--- src/rtl/jc_chain_sequencer_if.sv ---
// -----------------------------------------------------------------------------
// jc_chain_sequencer_if
//
// Control/status bundle between the lab control logic (master) and the
// Johnson-chain run/stop sequencer (slave).
//
// Parameters:
//   NSTAGE  number of cascaded 4-bit Johnson stages (1..4)
//   PRE_W   prescaler divide field width
//   CNT_W   chain-cycle counter width
//
// Signals (direction seen from the sequencer):
//   start     in   start / resume request
//   stop      in   pause / abort request
//   step      in   single tick while paused (only when SEQ_STEP_EN is defined)
//   pre_div   in   tick period minus 1, read live
//   n_cycles  in   chain cycles to run, 0 = free-run
//   Q         out  chain state, stage k in Q[4k+3:4k]
//   tick      out  stage-0 count enable for the current cycle
//   cyc_ev    out  last-stage carry for the current cycle
//   cycles    out  completed chain cycles
//   busy      out  sequencer in RUN or HOLD
//   done      out  sequencer in DONE
//
// Build option: SEQ_STEP_EN adds the step signal.
// -----------------------------------------------------------------------------
interface jc_chain_sequencer_if #(
  parameter int NSTAGE = 2,
  parameter int PRE_W  = 8,
  parameter int CNT_W  = 8
);
  logic                start;
  logic                stop;
`ifdef SEQ_STEP_EN
  logic                step;
`endif
  logic [PRE_W-1:0]    pre_div;
  logic [CNT_W-1:0]    n_cycles;
  logic [4*NSTAGE-1:0] Q;
  logic                tick;
  logic                cyc_ev;
  logic [CNT_W-1:0]    cycles;
  logic                busy;
  logic                done;

  modport master (
    output start, stop,
`ifdef SEQ_STEP_EN
    output step,
`endif
    output pre_div, n_cycles,
    input  Q, tick, cyc_ev, cycles, busy, done
  );

  modport slave (
    input  start, stop,
`ifdef SEQ_STEP_EN
    input  step,
`endif
    input  pre_div, n_cycles,
    output Q, tick, cyc_ev, cycles, busy, done
  );
endinterface

--- src/rtl/jc_chain_sequencer.sv ---
// -----------------------------------------------------------------------------
// jc_chain_sequencer
//
// Run/stop controller for a cascade of NSTAGE 4-bit Johnson counter stages.
// A programmable prescaler produces the stage-0 enable; each later stage is
// enabled by the carry of the stage before it. Completed chain cycles are
// counted and the sequencer stops after n_cycles of them (0 = free-run).
//
// Ports:
//   clk   clock, all state changes on the rising edge
//   clr   asynchronous active-high reset
//   bus   jc_chain_sequencer_if.slave (start/stop/step/pre_div/n_cycles in,
//         Q/tick/cyc_ev/cycles/busy/done out)
//
// Build option: SEQ_STEP_EN -- when defined, a step pulse in HOLD advances the
// chain by one tick; when undefined there is no step input and HOLD never
// ticks.
// -----------------------------------------------------------------------------
module jc_chain_sequencer #(
  parameter int NSTAGE = 2,
  parameter int PRE_W  = 8,
  parameter int CNT_W  = 8
) (
  input  logic                clk,
  input  logic                clr,
  jc_chain_sequencer_if.slave bus
);

  localparam int QW = 4 * NSTAGE;

  typedef enum logic [1:0] {
    IDLE = 2'd0,
    RUN  = 2'd1,
    HOLD = 2'd2,
    DONE = 2'd3
  } state_t;

  state_t           state, state_nxt;
  logic [QW-1:0]    q, q_nxt, q_adv;
  logic [PRE_W-1:0] pre_cnt, pre_nxt;
  logic [CNT_W-1:0] cycles, cycles_nxt, cycles_inc;
  logic             tick_en;
  logic             cyc_hit;
  logic             step_req;
  logic             start_req;

  function automatic logic [3:0] johnson_next(input logic [3:0] s);
    return {s[2:0], ~s[3]};
  endfunction

  // stop outranks start, and both outrank step.
  assign start_req = bus.start & ~bus.stop;

`ifdef SEQ_STEP_EN
  assign step_req = bus.step & ~bus.stop & ~bus.start;
`else
  assign step_req = 1'b0;
`endif

  assign cycles_inc = cycles + 1'b1;

  // ---------------------------------------------------------------------------
  // Stage-0 enable. A stop in RUN freezes everything on that same edge, so it
  // also suppresses the tick. The >= compare lets a live lowering of pre_div
  // below the running count fire immediately instead of waiting for a wrap.
  // ---------------------------------------------------------------------------
  always_comb begin
    tick_en = 1'b0;
    unique case (state)
      RUN:     tick_en = ~bus.stop & (pre_cnt >= bus.pre_div);
      HOLD:    tick_en = step_req;
      default: tick_en = 1'b0;
    endcase
  end

  // ---------------------------------------------------------------------------
  // Carry ripple through the stages. ce_run starts as the stage-0 enable and
  // is ANDed with each stage's terminal state on the way up, so after the
  // last stage it is the chain-cycle event.
  // ---------------------------------------------------------------------------
  always_comb begin
    logic ce_run;
    q_adv  = q;
    ce_run = tick_en;
    for (int k = 0; k < NSTAGE; k++) begin
      if (ce_run) q_adv[4*k +: 4] = johnson_next(q[4*k +: 4]);
      ce_run = ce_run & (q[4*k +: 4] == 4'hF);
    end
    cyc_hit = ce_run;
  end

  // ---------------------------------------------------------------------------
  // Next-state and datapath update.
  // ---------------------------------------------------------------------------
  // NOTE: every variable is given its hold value first so that no path through
  // the case statement leaves one unassigned, which would infer a latch.
  always_comb begin
    state_nxt  = state;
    q_nxt      = q;
    pre_nxt    = pre_cnt;
    cycles_nxt = cycles;

    unique case (state)
      IDLE: begin
        if (start_req) begin
          state_nxt  = RUN;
          q_nxt      = '0;
          pre_nxt    = '0;
          cycles_nxt = '0;
        end
      end

      RUN: begin
        if (bus.stop) state_nxt = HOLD;
        else          pre_nxt   = tick_en ? '0 : pre_cnt + 1'b1;
      end

      HOLD: begin
        if (bus.stop) begin
          state_nxt = IDLE;
        end else if (bus.start) begin
          state_nxt = RUN;
          pre_nxt   = '0;
        end
      end

      DONE: begin
        if (bus.stop) begin
          state_nxt = IDLE;
        end else if (bus.start) begin
          state_nxt  = RUN;
          q_nxt      = '0;
          pre_nxt    = '0;
          cycles_nxt = '0;
        end
      end

      default: state_nxt = IDLE;
    endcase

    // Ticks only happen in RUN without stop or in HOLD with a lone step; in
    // both cases the case above left state unchanged, so the chain advance and
    // the cycle bookkeeping can be layered on top.
    if (tick_en) q_nxt = q_adv;

    if (cyc_hit) begin
      cycles_nxt = cycles_inc;
      if ((bus.n_cycles != '0) && (cycles_inc == bus.n_cycles)) state_nxt = DONE;
    end
  end

  // NOTE: state registers use non-blocking assignments so every flop samples
  // the pre-edge values regardless of statement order.
  always_ff @(posedge clk or posedge clr) begin
    if (clr) begin
      state   <= IDLE;
      q       <= '0;
      pre_cnt <= '0;
      cycles  <= '0;
    end else begin
      state   <= state_nxt;
      q       <= q_nxt;
      pre_cnt <= pre_nxt;
      cycles  <= cycles_nxt;
    end
  end

  assign bus.Q      = q;
  assign bus.tick   = tick_en;
  assign bus.cyc_ev = cyc_hit;
  assign bus.cycles = cycles;
  assign bus.busy   = (state == RUN) || (state == HOLD);
  assign bus.done   = (state == DONE);

  // ---------------------------------------------------------------------------
  // Invariants: ticks only while running or single-stepping, and every stage
  // always holds one of the eight legal Johnson codes.
  // ---------------------------------------------------------------------------
  function automatic logic is_johnson(input logic [3:0] s);
    return s inside {4'h0, 4'h1, 4'h3, 4'h7, 4'hF, 4'hE, 4'hC, 4'h8};
  endfunction

  a_tick_state: assert property (@(posedge clk) disable iff (clr)
    tick_en |-> ((state == RUN) || (state == HOLD)));

  for (genvar g = 0; g < NSTAGE; g++) begin : g_legal
    a_legal_code: assert property (@(posedge clk) disable iff (clr)
      is_johnson(q[4*g +: 4]));
  end

endmodule

--- src/flat_wrapper.sv ---
// flat-port wrapper written by rule: the top's interface ports become plain ports
module jc_chain_sequencer_flat 
#(
  parameter int NSTAGE = 2,
  parameter int PRE_W  = 8,
  parameter int CNT_W  = 8
)
  (clk, clr, bus_start, bus_stop, bus_pre_div, bus_n_cycles, bus_Q, bus_tick, bus_cyc_ev, bus_cycles, bus_busy, bus_done);
  jc_chain_sequencer_if #(.NSTAGE(NSTAGE), .PRE_W(PRE_W), .CNT_W(CNT_W)) bus_i ();
  input  logic clk;
  input  logic clr;
  input wire logic [$bits(bus_i.start)-1:0] bus_start;
  input wire logic [$bits(bus_i.stop)-1:0] bus_stop;
  input wire logic [$bits(bus_i.pre_div)-1:0] bus_pre_div;
  input wire logic [$bits(bus_i.n_cycles)-1:0] bus_n_cycles;
  output wire logic [$bits(bus_i.Q)-1:0] bus_Q;
  output wire logic [$bits(bus_i.tick)-1:0] bus_tick;
  output wire logic [$bits(bus_i.cyc_ev)-1:0] bus_cyc_ev;
  output wire logic [$bits(bus_i.cycles)-1:0] bus_cycles;
  output wire logic [$bits(bus_i.busy)-1:0] bus_busy;
  output wire logic [$bits(bus_i.done)-1:0] bus_done;
  assign bus_i.start = bus_start;
  assign bus_i.stop = bus_stop;
  assign bus_i.pre_div = bus_pre_div;
  assign bus_i.n_cycles = bus_n_cycles;
  assign bus_Q = bus_i.Q;
  assign bus_tick = bus_i.tick;
  assign bus_cyc_ev = bus_i.cyc_ev;
  assign bus_cycles = bus_i.cycles;
  assign bus_busy = bus_i.busy;
  assign bus_done = bus_i.done;
  jc_chain_sequencer #(.NSTAGE(NSTAGE), .PRE_W(PRE_W), .CNT_W(CNT_W)) u_core (.clk(clk), .clr(clr), .bus(bus_i));
endmodule
--- config.mk ---
export PLATFORM = asap7
export DESIGN_NAME = jc_chain_sequencer_flat
export DESIGN_NICKNAME = d
export VERILOG_FILES = /design/src/rtl/jc_chain_sequencer_if.sv /design/src/rtl/jc_chain_sequencer.sv /design/src/flat_wrapper.sv
export SDC_FILE = /design/constraint.sdc
export NUM_CORES = 1
export LEC_CHECK = 0
export ABC_CLOCK_PERIOD_IN_PS = 372
export BUFFER_PORTS_ARGS = -buffer_cell BUFx3_ASAP7_75t_R
export CORE_UTILIZATION = 30
export CORNER = TC
export CTS_BUF_LIST = BUFx8_ASAP7_75t_R
export DETAILED_ROUTE_END_ITERATION = 12
export GPL_TIMING_DRIVEN = 1
export SYNTH_ARGS = -nofsm -noshare
export SYNTH_HDL_FRONTEND = slang
export SYNTH_SLANG_ARGS = --single-unit
--- constraint.sdc ---
# times in ps, capacitances in fF
create_clock -name clk -period 372 [get_ports clk]
set_clock_uncertainty 20 [all_clocks]
set_input_delay 18.6 -clock clk [delete_from_list [all_inputs] [get_ports clk]]
set_output_delay 18.6 -clock clk [all_outputs]
set_load 1 [all_outputs]
# After elaboration in Yosys (flattened, before gate mapping)
# Cells that the tools add are included.
[classes]
addsub = 2
magnitude_cmp = 1
n_eq_ne = 17
muxes = 18
bitwise = 7
n_reduce_logical = 11
[ops]
columns = ["cell", "count"]
rows = [
  ["$mux W8", 7],
  ["$pmux W8 S3", 1],
  ["$add A8 B1 Y8 const B", 2],
  ["$pmux W8 S2", 1],
  ["$mux W2", 6],
  ["$reduce_and A4 Y1", 3],
  ["$ne A3 B2 Y1 const B", 3],
  ["$eq A4 B4 Y1 const B", 2],
  ["$eq A8 B8 Y1", 1],
  ["$ge A8 B8 Y1", 1],
  ["$reduce_bool A8 Y1", 1],
  ["$ne A2 B2 Y1 const B", 3],
  ["$ne A3 B3 Y1 const B", 2],
  ["$pmux W2 S3", 1],
  ["$reduce_bool A3 Y1", 2],
  ["$reduce_and A5 Y1", 1],
  ["$and A1 B1 Y1", 4],
  ["$eq A2 B2 Y1 const B", 2],
  ["$mux W4", 1],
  ["$ne A2 B1 Y1 const B", 2],
  ["$ne A3 B1 Y1 const B", 1],
  ["$not A1 Y1", 3],
  ["$eq A2 B1 Y1 const B", 1],
  ["$logic_not A2 Y1", 1],
  ["other kinds (4)", 4],
]
[word_totals]
reg_bits = 26
input_bits = 20
wordCells = 61

# Logic depth before layout (Yosys ltp)
# Gate-level depths: netlist of run 1.
[depth]
word_depth = 7
mapped_depth = 9
ltp_nobuf = 8

# Least setup slack after synthesis of run 1
# No wires, ideal clock.
[synth_path]
kind = "flip-flop to flip-flop"
from = "register u_core.pre_cnt[5]"
to = "register u_core.cycles[0], in the netlist u_core.bus.cycles[0]"
setup_ps = 18.8
arrival_ps = 317.9
t_required_ps = 333.2
path_slack_ps = 15.3
stages_incl_launch_ff = 10
path_buffers = 1
synth_period_minus_slack_ps = 356.7
path_cell_list = "DFFASRHQNx1 AND2x2 OR5x1 OR2x2 OA21x2 OR3x2 INVx4 BUFx12f AND2x4 AO21x2"
[synth_via]
elab_chain_len = 7
[synth_lines]
columns = ["element", "line", "source"]
rows = [
  ["start, declared", "jc_chain_sequencer.sv:40", "logic [PRE_W-1:0] pre_cnt, pre_nxt;"],
  ["start signal, assigned", "jc_chain_sequencer.sv:163", "pre_cnt <= pre_nxt;"],
  ["$ge A8 B8 Y1 *", "jc_chain_sequencer.sv:70", "RUN: tick_en = ~bus.stop & (pre_cnt >= bus.pre_div);"],
  ["$and A1 B1 Y1 *", "jc_chain_sequencer.sv:70", ""],
  ["$mux W1 *", "jc_chain_sequencer.sv:69", "unique case (state)"],
  ["$and A1 B1 Y1 * (2 in series)", "jc_chain_sequencer.sv:87", "ce_run = ce_run & (q[4*k +: 4] == 4'hF);"],
  ["via bus_cyc_ev", "flat_wrapper.sv:18", "output wire logic [$bits(bus_i.cyc_ev)-1:0] bus_cyc_ev;"],
  ["$ne A3 B2 Y1 (no source line) (tied with other cells)", "n/a", ""],
  ["$reduce_and A4 Y1 (no source line)", "n/a", ""],
  ["end signal, assigned", "jc_chain_sequencer.sv:164", "cycles <= cycles_nxt;"],
  ["end, declared", "jc_chain_sequencer.sv:41", "logic [CNT_W-1:0] cycles, cycles_nxt, cycles_inc;"],
]
# Mark *: on every way through the listed nets, which the timed path passes. The rest lies on a longest branch.
# A chain may end at the register's enable or synchronous reset.

# Final worst setup path of run 1
[layout_path]
from = "register u_core.pre_cnt[4]"
to = "register u_core.cycles[1], in the netlist u_core.bus.cycles[1]"
[layout_via]
elab_chain_len = 7
[layout_lines]
columns = ["element", "line"]
rows = [
  ["$ge A8 B8 Y1 *", "jc_chain_sequencer.sv:70"],
  ["$and A1 B1 Y1 *", "jc_chain_sequencer.sv:70"],
  ["$mux W1 *", "jc_chain_sequencer.sv:69"],
  ["$and A1 B1 Y1 * (2 in series)", "jc_chain_sequencer.sv:87"],
  ["$ne A3 B2 Y1 (no source line) (tied with other cells)", "n/a"],
  ["$reduce_and A4 Y1 (no source line)", "n/a"],
]
# Every way passes the cells marked *; elsewhere a longest branch is shown, timed or not.

==> flow_summary.yaml, run 1 <==
outcome:
  outcome: "finished clean"
clocking:
  cts-htree-levels: 1
  numCtsBuffers: 3
  clk_latency_ps: 46
  cts_tree: "built"
  root_buffer: "BUFx8"
  clockBufferDepth: 2
  path_clk_slew_ps: 18
  clock-sinks: 26
synth:
  synth_top_cell_by_area: "DFFASRHQNx1"
  yosysWarnings: 1
  synth.area.top_cells: "DFFASRHQNx1 (37%), INVx1 (5.8%), OAI21x1 (4.9%), AO21x1 (4.3%), OA22x2 (3.9%)"
  synthArstFlopShare: 1.00
  synth_compound_area_frac: 0.272
  ys_seq_elements: 26
  netlist_area_um2: 26.4
  ys_seq_area_frac: 0.373
  synth_comb_area_leader: "compound AO/OA/AOI/OAI gates"
  ys.flop_type: "DFFASRHQNx1"
  synthXorXnorAreaFrac: 0.0746
  yosys.area_share.simple: 0.176
  postSynthAreaPerCell_um2: 0.135
  synth.top_cell.area_share: 0.373
  synth_cell_types: 36
  synthCells: 196
  synth_fa_ha_area_frac: 0.0149
routing:
  vias: 2040
  vias_per_cell: 5.98
  wl_per_cell_um: 1.51
  drc: 0
  drt_wl_total_um: 515
  drt_iter0_markers: 10
  drt_first_pass_iters: 2
  final_antenna_net_count: 0
place:
  gp_congestion: 0.516
  io_buffers: 39
  hpwlAfterDp_um: 399
  dpl_cell_area_um2: 32.9
critical_path:
  critPathMaxStageDelay_ps: 71
  critPathKind: "reg2reg"
  required_ps: 382
  critPathCaptureType: "flop"
  cp_slowest_cell: "DFFASRHQNx1"
  path_max_fanout: 5
  cp.arrival_ps: 375
  path_cells: "XNOR2x1 -> OR5x1 -> OR2x2 -> OA21x2 -> OR3x2 -> INVx4 -> BUFx3 -> AND3x1 -> AO221x2"
  startpoint_type: "flop"
  critPathBufInv: 2
  cpLargestDelayFamily: "simple AND/OR/NAND/NOR gates"
timing:
  fin_crit_ps: 365
  hold_violations: 0
  hold_slack_ps: 1.90
  tns_ps: 0
  setup_viol: 0
  period_share: 0.981
  drv_slew: 0
  maxSlewHeadroom: 0.327
  fmax_mhz: 2740
  worstMarginPinSlew_ps: 215
  rsz0062_at_grt: "no"
floorplanning:
  coreArea_um2: 85.8
  pin_count: 40
  fp.dieW_um: 11.4
  die_area_um2: 129
  start_util: 0.308
  fp.dieH_um: 11.4
  row_count: 34
job:
  drv_cap: 0
grt:
  grt_pass1_wl_um: 861
  grt_pass1_vias: 1989
  grt_overflow: 0
  grt_max_degree: 27
  globalRouteTotalUtil: 0.0510
hold_path:
  hp-class: "in2async"
final_layout:
  syn2layout_area_growth_pct: 29.9
  drive_gt1_frac: 0.396
  fin_area_um2: 34.3
  nets: 294
  antennaDiodeCount: 0
power:
  ir_worst_vdd_mv: 2.45
  p_leak_nw: 29.5
  power_density_nw_per_um2: 4170
==> where the power goes <==
group / switching (W) / leakage, nW / total, W / internal [W]
Sequential: 0.00000145 / 3.72 / 0.0000504 / 0.0000490
Clock: 0.0000255 / 0.955 / 0.0000620 / 0.0000366
Combinational: 0.0000155 / 24.8 / 0.0000305 / 0.0000150
==> final timing paths <==
path                                    from                   end  slack, ps  cells past startpoint
max                        u_core.pre_cnt[4]  u_core.bus.cycles[1]          7                      9
min                                      clr       u_core.bus.Q[2]          2                      2
max reg2reg                u_core.pre_cnt[4]  u_core.bus.cycles[1]          7                      9
min reg2reg                  u_core.bus.Q[4]       u_core.bus.Q[5]         45                      1
max in group asynchronous                clr     u_core.pre_cnt[7]        293                      2
min in group clk                    bus_stop       u_core.state[0]          7                      4
==> Yosys cell counts, types with 6 or more instances <==
cell,n
AND3x1,7
AO21x1,13
BUFx2,6
DFFASRHQNx1,26
INVx1,35
OA21x2,9
OA22x2,7
OAI21x1,11
OR3x1,10
OR4x1,7
XOR2x2,6
==> state kept, by name, summed over array words and instances, names as in the netlist <==
| signal | flops |
|---|---|
| u_core.pre_cnt | 8 |
| u_core.bus.Q | 8 |
| u_core.state | 2 |
| u_core.bus.cycles | 8 |
==> cells in the final DEF (no fill, tap or decap), drive strengths merged, types with 4 or more instances in the layout <==
cell	Yosys	layout
AO21	14	14
NAND2	4	4
INV	36	36
AND2	6	6
XOR2	6	6
AOI21	5	5
XNOR2	6	6
DFFASRHQN	26	26
TIEHI	1	26
OA22	7	7
OR4	7	7
AND3	7	7
OAI21	11	11
NOR2	6	6
BUF	7	59
OA21	9	9
AO32	4	4
OA211	5	5
OR3	11	11
==> final cells by class <==
cell class                      instances  area [um2]
Clock buffer                            4       0.700
Fill cell                             445        51.5
Inverter                               36        1.62
Multi-Input combinational cell        126        14.2
Sequential cell                        26        9.86
Tap cell                               68        1.98
Tie cell                               26        1.14
Timing Repair Buffer                   55        4.83
==> logic make-up (layout without fill, tap and decap cells) <==
group | count (synthesis) | in the layout
AO/OA/AOI/OAI | 62 | 62
other | 1 | 26
flip-flops | 26 | 26
adder cells (fa/ha/maj) | 3 | 3
AND/OR/NAND/NOR | 49 | 49
XOR/XNOR | 12 | 12
buffers and inverters | 43 | 95
==> worst reg2reg max path, stage delays in order (launching register included) <==
cell and delay, ps:
DFFASRHQNx1 71, XNOR2x1 27, OR5x1 50, OR2x2 28
OA21x2 26, OR3x2 45, INVx4 13, BUFx3 22
AND3x1 25, AO221x2 21
==> per-stage QoR <==
step	setup slack (ps)	power [W]	instances	utilization
floorplan	15.3	0.0000708	221	-
global placement	20.2	0.0000815	329	0.383
detailed placement	15.2	0.0000816	329	0.383
CTS	6.60	0.000144	341	0.400
global route	1.16	0.000148	341	0.400
finish	7.06	0.000143	341	0.400
==> what timing repair did <==
item                       CTS  global route
setup buffers                5             0
hold buffers                 3             0
setup endpoints to repair    1             0
resized for setup            0             0
hold endpoints to repair     2             0
==> routing by layer <==
| metal | routed length [um] | track usage |
|---|---|---|
| M7 | 0 | 0 |
| M6 | 0 | 0 |
| M5 | 15 | 0.0116 |
| M4 | 44 | 0.0204 |
| M3 | 241 | 0.0975 |
| M2 | 213 | 0.120 |
No activity file was read; power rests on OpenSTA's default activity.
==> run 2: changes to the inputs <==
Settings changed: ABC_CLOCK_PERIOD_IN_PS 372 to 340.
Clock period 372 ps to 340 ps, I/O delays scaled along.
==> run 2 against run 1 <==
  * The run now ends with setup timing unresolved
  * First-iteration DRC count increased by 140%
  * Largest cell class unchanged
  * Combinational power grew 15%
  * Largest power group unchanged
  * Count of clock-buffer cells in the layout is 1 lower
  * Critical path depth fell by 1
  * Critical path type is now reg2out
==> flow_summary.yaml, run 2 (synthesis results as in run 1) <==
routing:
  vias_per_cell: 6.02
  drt_iter0_markers: 24
  drt_first_pass_iters: 4
  vias: 2102
  drt_wl_total_um: 541
  wl_per_cell_um: 1.55
  final_antenna_net_count: 0
  drc: 0
grt:
  grt_max_degree: 27
  grt_pass1_vias: 1977
  globalRouteTotalUtil: 0.0513
  grt_overflow: 0
  grt_pass1_wl_um: 858
clocking:
  clk_latency_ps: 47
  clock-sinks: 26
  cts-htree-levels: 1
  path_clk_slew_ps: 19
  root_buffer: "BUFx8"
  numCtsBuffers: 3
  cts_tree: "built"
  clockBufferDepth: 2
critical_path:
  cp_common_cell: "BUFx3"
  critPathKind: "reg2out"
  startpoint_type: "flop"
  reg2reg_slack_ps: -18
  critPathCaptureType: "output pin"
  r2r_cells: 10
  path_max_fanout: 5
  critPathBufInv: 3
  reg2reg_to: "u_core.bus.cycles[1]"
  cpLargestDelayFamily: "simple AND/OR/NAND/NOR gates"
  cp.depth: 8
  path_cells: "BUFx3 -> OA22x2 -> OR4x1 -> AO21x1 -> OA21x2 -> OR3x2 -> INVx4 -> BUFx3"
  cp.arrival_ps: 322
  cp_slowest_cell: "DFFASRHQNx1"
  critPathMaxStageDelay_ps: 68
  r2r_start: "u_core.pre_cnt[4]"
  required_ps: 303
floorplanning:
  coreArea_um2: 85.8
  die_area_um2: 129
  pin_count: 40
  start_util: 0.308
  fp.dieH_um: 11.4
  fp.dieW_um: 11.4
  row_count: 34
timing:
  drv_slew: 0
  period_share: 1.06
  tns_ps: -137
  worst_slack_ps: -19.4
  rsz0062_at_grt: "yes"
  setup_viol: 11
  fmax_mhz: 2780
  fin_crit_ps: 359
  hold_violations: 0
  maxSlewHeadroom: 0.298
  worstMarginPinSlew_ps: 225
place:
  io_buffers: 39
  place_ws_ps: -5.00
  gp_congestion: 0.535
  hpwlAfterDp_um: 422
power:
  p_leak_nw: 31.2
  ir_worst_vdd_mv: 2.95
  power_density_nw_per_um2: 4210
  p_total_w: 0.000147
final_layout:
  layout_common_cells: "BUFx3 (59), INVx1 (35), DFFASRHQNx1 (26), TIEHIx1 (26), AO21x1 (13)"
  drive_gt1_frac: 0.413
  syn2layout_area_growth_pct: 32.5
  final_core_util: 0.408
  nets: 303
  layout_commonest_cell: "BUFx3"
  antennaDiodeCount: 0
job:
  drv_cap: 0
hold_path:
  hp-class: "in2async"
outcome:
  outcome: "finished with violations"
  violations: "setup timing"
==> run 2: worst max path at each step <==
stage,startpoint,end,slack (ps)
after floorplan,u_core.pre_cnt[4],u_core.bus.cycles[0],-14
after global placement,u_core.pre_cnt[4],u_core.bus.cycles[1],-0.4
after detailed placement,u_core.pre_cnt[4],u_core.bus.cycles[1],-5
after CTS,u_core.pre_cnt[6],bus_cyc_ev,-19
after global routing,u_core.pre_cnt[5],bus_cyc_ev,-24
final,u_core.pre_cnt[4],bus_cyc_ev,-19
==> run 2: repair_timing <==
| item | CTS | global route |
|---|---|---|
| setup buffers | 3 | 1 |
| setup endpoints to repair | 8 | 11 |
| hold buffers | 3 | 0 |
| pin swaps | 2 | 0 |
| resized for setup | 2 | 0 |
| hold endpoints to repair | 2 | 0 |
==> run 2: cell type report <==
cell class / instances / area, um2
clock buffers: 3 / 0.525
repair buffers: 64 / 5.67
inverters: 36 / 1.62
flip-flops and latches: 26 / 9.86
multi-input cells: 126 / 14.2
well taps: 68 / 1.98
tie cells: 26 / 1.14
fillers: 444 / 50.8
==> run 2: stage by stage <==
step           instance area [um2]  hold slack (ps)  std cells
2_1_floorplan                 27.5             7.54        221
3_3_place_gp                  33.8             30.6        339
3_5_place_dp                  33.8             30.4        339
4_1_cts                       34.9             7.07        348
5_1_grt                       35.0             9.32        349
6_report                      35.0             3.65        349
==> run 2: metal layers <==
layer  vias to the layer above  GRT usage  wire length (um)
M1                         822          -                 -
M2                        1153      0.115               222
M3                         102      0.103               263
M4                          25     0.0195                38
M5                           0     0.0123                16
M6                           0          0                 0
M7                           -          0                 0
==> run 2: where the power goes <==
group / internal [W] / leakage, nW / switching, W
clock network: 0.0000303 / 0.716 / 0.0000271
registers: 0.0000536 / 3.72 / 0.00000135
logic: 0.0000173 / 26.7 / 0.0000177
==> run 3: changes to the inputs <==
Settings changed: CORE_UTILIZATION 30 to 50, PLACE_DENSITY set to 0.74, SKIP_CTS_REPAIR_TIMING set to 1.
==> run 3 against run 2 <==
  * The flow finishes with violations (hold timing, setup timing)
  * Largest power group unchanged
  * Critical endpoint unchanged
  * Highest routed layer unchanged
  * Worst setup slack lost 17 ps
  * Clock power grew 19%
  * Critical path depth is the same
  * Combinational power is essentially flat
  * Routed wire length shrank 2.4%
  * Non-clock buffer count grew 5
  * Die area shrank 34%
==> flow_summary.yaml, run 3 (synthesis results as in run 1) <==
outcome:
  outcome: "finished with violations"
  violations: "hold timing, setup timing"
routing:
  vias_per_cell: 6.31
  drt_iter0_markers: 34
  drt_wl_total_um: 528
  drt_first_pass_iters: 3
  drc: 0
  vias: 2140
  final_antenna_net_count: 0
  wl_per_cell_um: 1.56
floorplanning:
  fp.dieH_um: 9.26
  pin_count: 40
  die_area_um2: 85.8
  start_util: 0.520
  coreArea_um2: 50.8
  fp.dieW_um: 9.26
  row_count: 26
final_layout:
  fill_cells: 276
  syn2layout_area_growth_pct: 34.1
  layout_commonest_cell: "BUFx3"
  ff_latch_area_um2: 9.86
  multiInputGateArea_um2: 14.2
  drive_gt1_frac: 0.429
  nets: 308
  antennaDiodeCount: 0
  layout_common_cells: "BUFx3 (59), INVx1 (34), DFFASRHQNx1 (26), TIEHIx1 (26), AO21x1 (13)"
  fin_area_um2: 35.4
grt:
  grt_pass1_wl_um: 847
  grt_pass1_vias: 1984
  grt_max_degree: 27
  grt_overflow: 0
  globalRouteTotalUtil: 0.0744
place:
  place_ws_ps: -0.741
  gp_congestion: 0.527
  dpl_cell_area_um2: 33.4
  io_buffers: 39
  hpwlAfterDp_um: 406
power:
  ir_worst_vdd_mv: 1.98
  power_density_nw_per_um2: 4480
  p_total_w: 0.000159
  p_leak_nw: 33.4
timing:
  worstMarginPinSlew_ps: 218
  hold_slack_ps: -1.12
  tns_ps: -221
  worst_slack_ps: -36.0
  setup_viol: 9
  maxSlewHeadroom: 0.320
  period_share: 1.11
  hold_violations: 3
  rsz0062_at_grt: "yes"
  fmax_mhz: 2660
  drv_slew: 0
  fin_crit_ps: 376
critical_path:
  critPathKind: "reg2out"
  required_ps: 303
  path_max_fanout: 5
  cp.arrival_ps: 339
  critPathCaptureType: "output pin"
  startpoint_type: "flop"
clocking:
  cts-htree-levels: 1
  root_buffer: "BUFx8"
  path_clk_slew_ps: 18
  cts_tree: "built"
  numCtsBuffers: 3
  clk_latency_ps: 47
  clockBufferDepth: 2
  clock-sinks: 26
job:
  drv_cap: 0
hold_path:
  hp-class: "in2async"
## run 3: report_power, final
part	total [W]	internal, W	switching, W	leakage, nW
Clock	0.0000685	0.0000400	0.0000285	0.955
Combinational	0.0000351	0.0000173	0.0000178	28.8
Sequential	0.0000549	0.0000536	0.00000136	3.72
Total	0.000159	0.000111	0.0000476	33.4
## run 3: layout make-up
type,count,share of cell area
inverters,36,0.0465
clock buffers,4,0.0198
flip-flops and latches,26,0.278
tie cells,26,0.0321
well taps,52,0.0428
repair buffers,69,0.180
multi-input cells,126,0.400
## run 3: critical path, cell delays in order, from the launching register on
cell and delay, ps:
DFFASRHQNx1 68, XNOR2x1 27, OR5x1 51, OR2x2 27
OA21x2 26, OR3x2 41, INVx4 13, BUFx3 20
BUFx3 17
## run 3: final timing paths
check | startpoint | end | slack [ps] | depth (start not counted)
hold reg to reg | u_core.bus.Q[5] | u_core.bus.Q[6] | 46 | 1
min in group clk | bus_n_cycles[3] | u_core.state[1] | 7 | 4
hold / removal | clr | u_core.bus.cycles[3] | -1 | 2
setup reg to reg | u_core.pre_cnt[4] | u_core.bus.cycles[6] | -32 | 10
setup / recovery | u_core.pre_cnt[4] | bus_cyc_ev | -36 | 8
max in group asynchronous | clr | u_core.state[0] | 263 | 2
## run 3: per-stage QoR
step / instances / util
2_1_floorplan: 221 / -
3_3_place_gp: 324 / 0.657
3_5_place_dp: 324 / 0.657
5_1_grt: 339 / 0.697
6_report: 339 / 0.697
4_1_cts: 328 / 0.671
## run 3: per-layer routing
metal	GRT usage	vias to the layer above	wire (um)
M7	0	-	0
M6	0	0	0
M5	0.0286	0	23
M4	0.0241	27	49
M3	0.139	125	250
M2	0.173	1155	204
M1	-	833	-
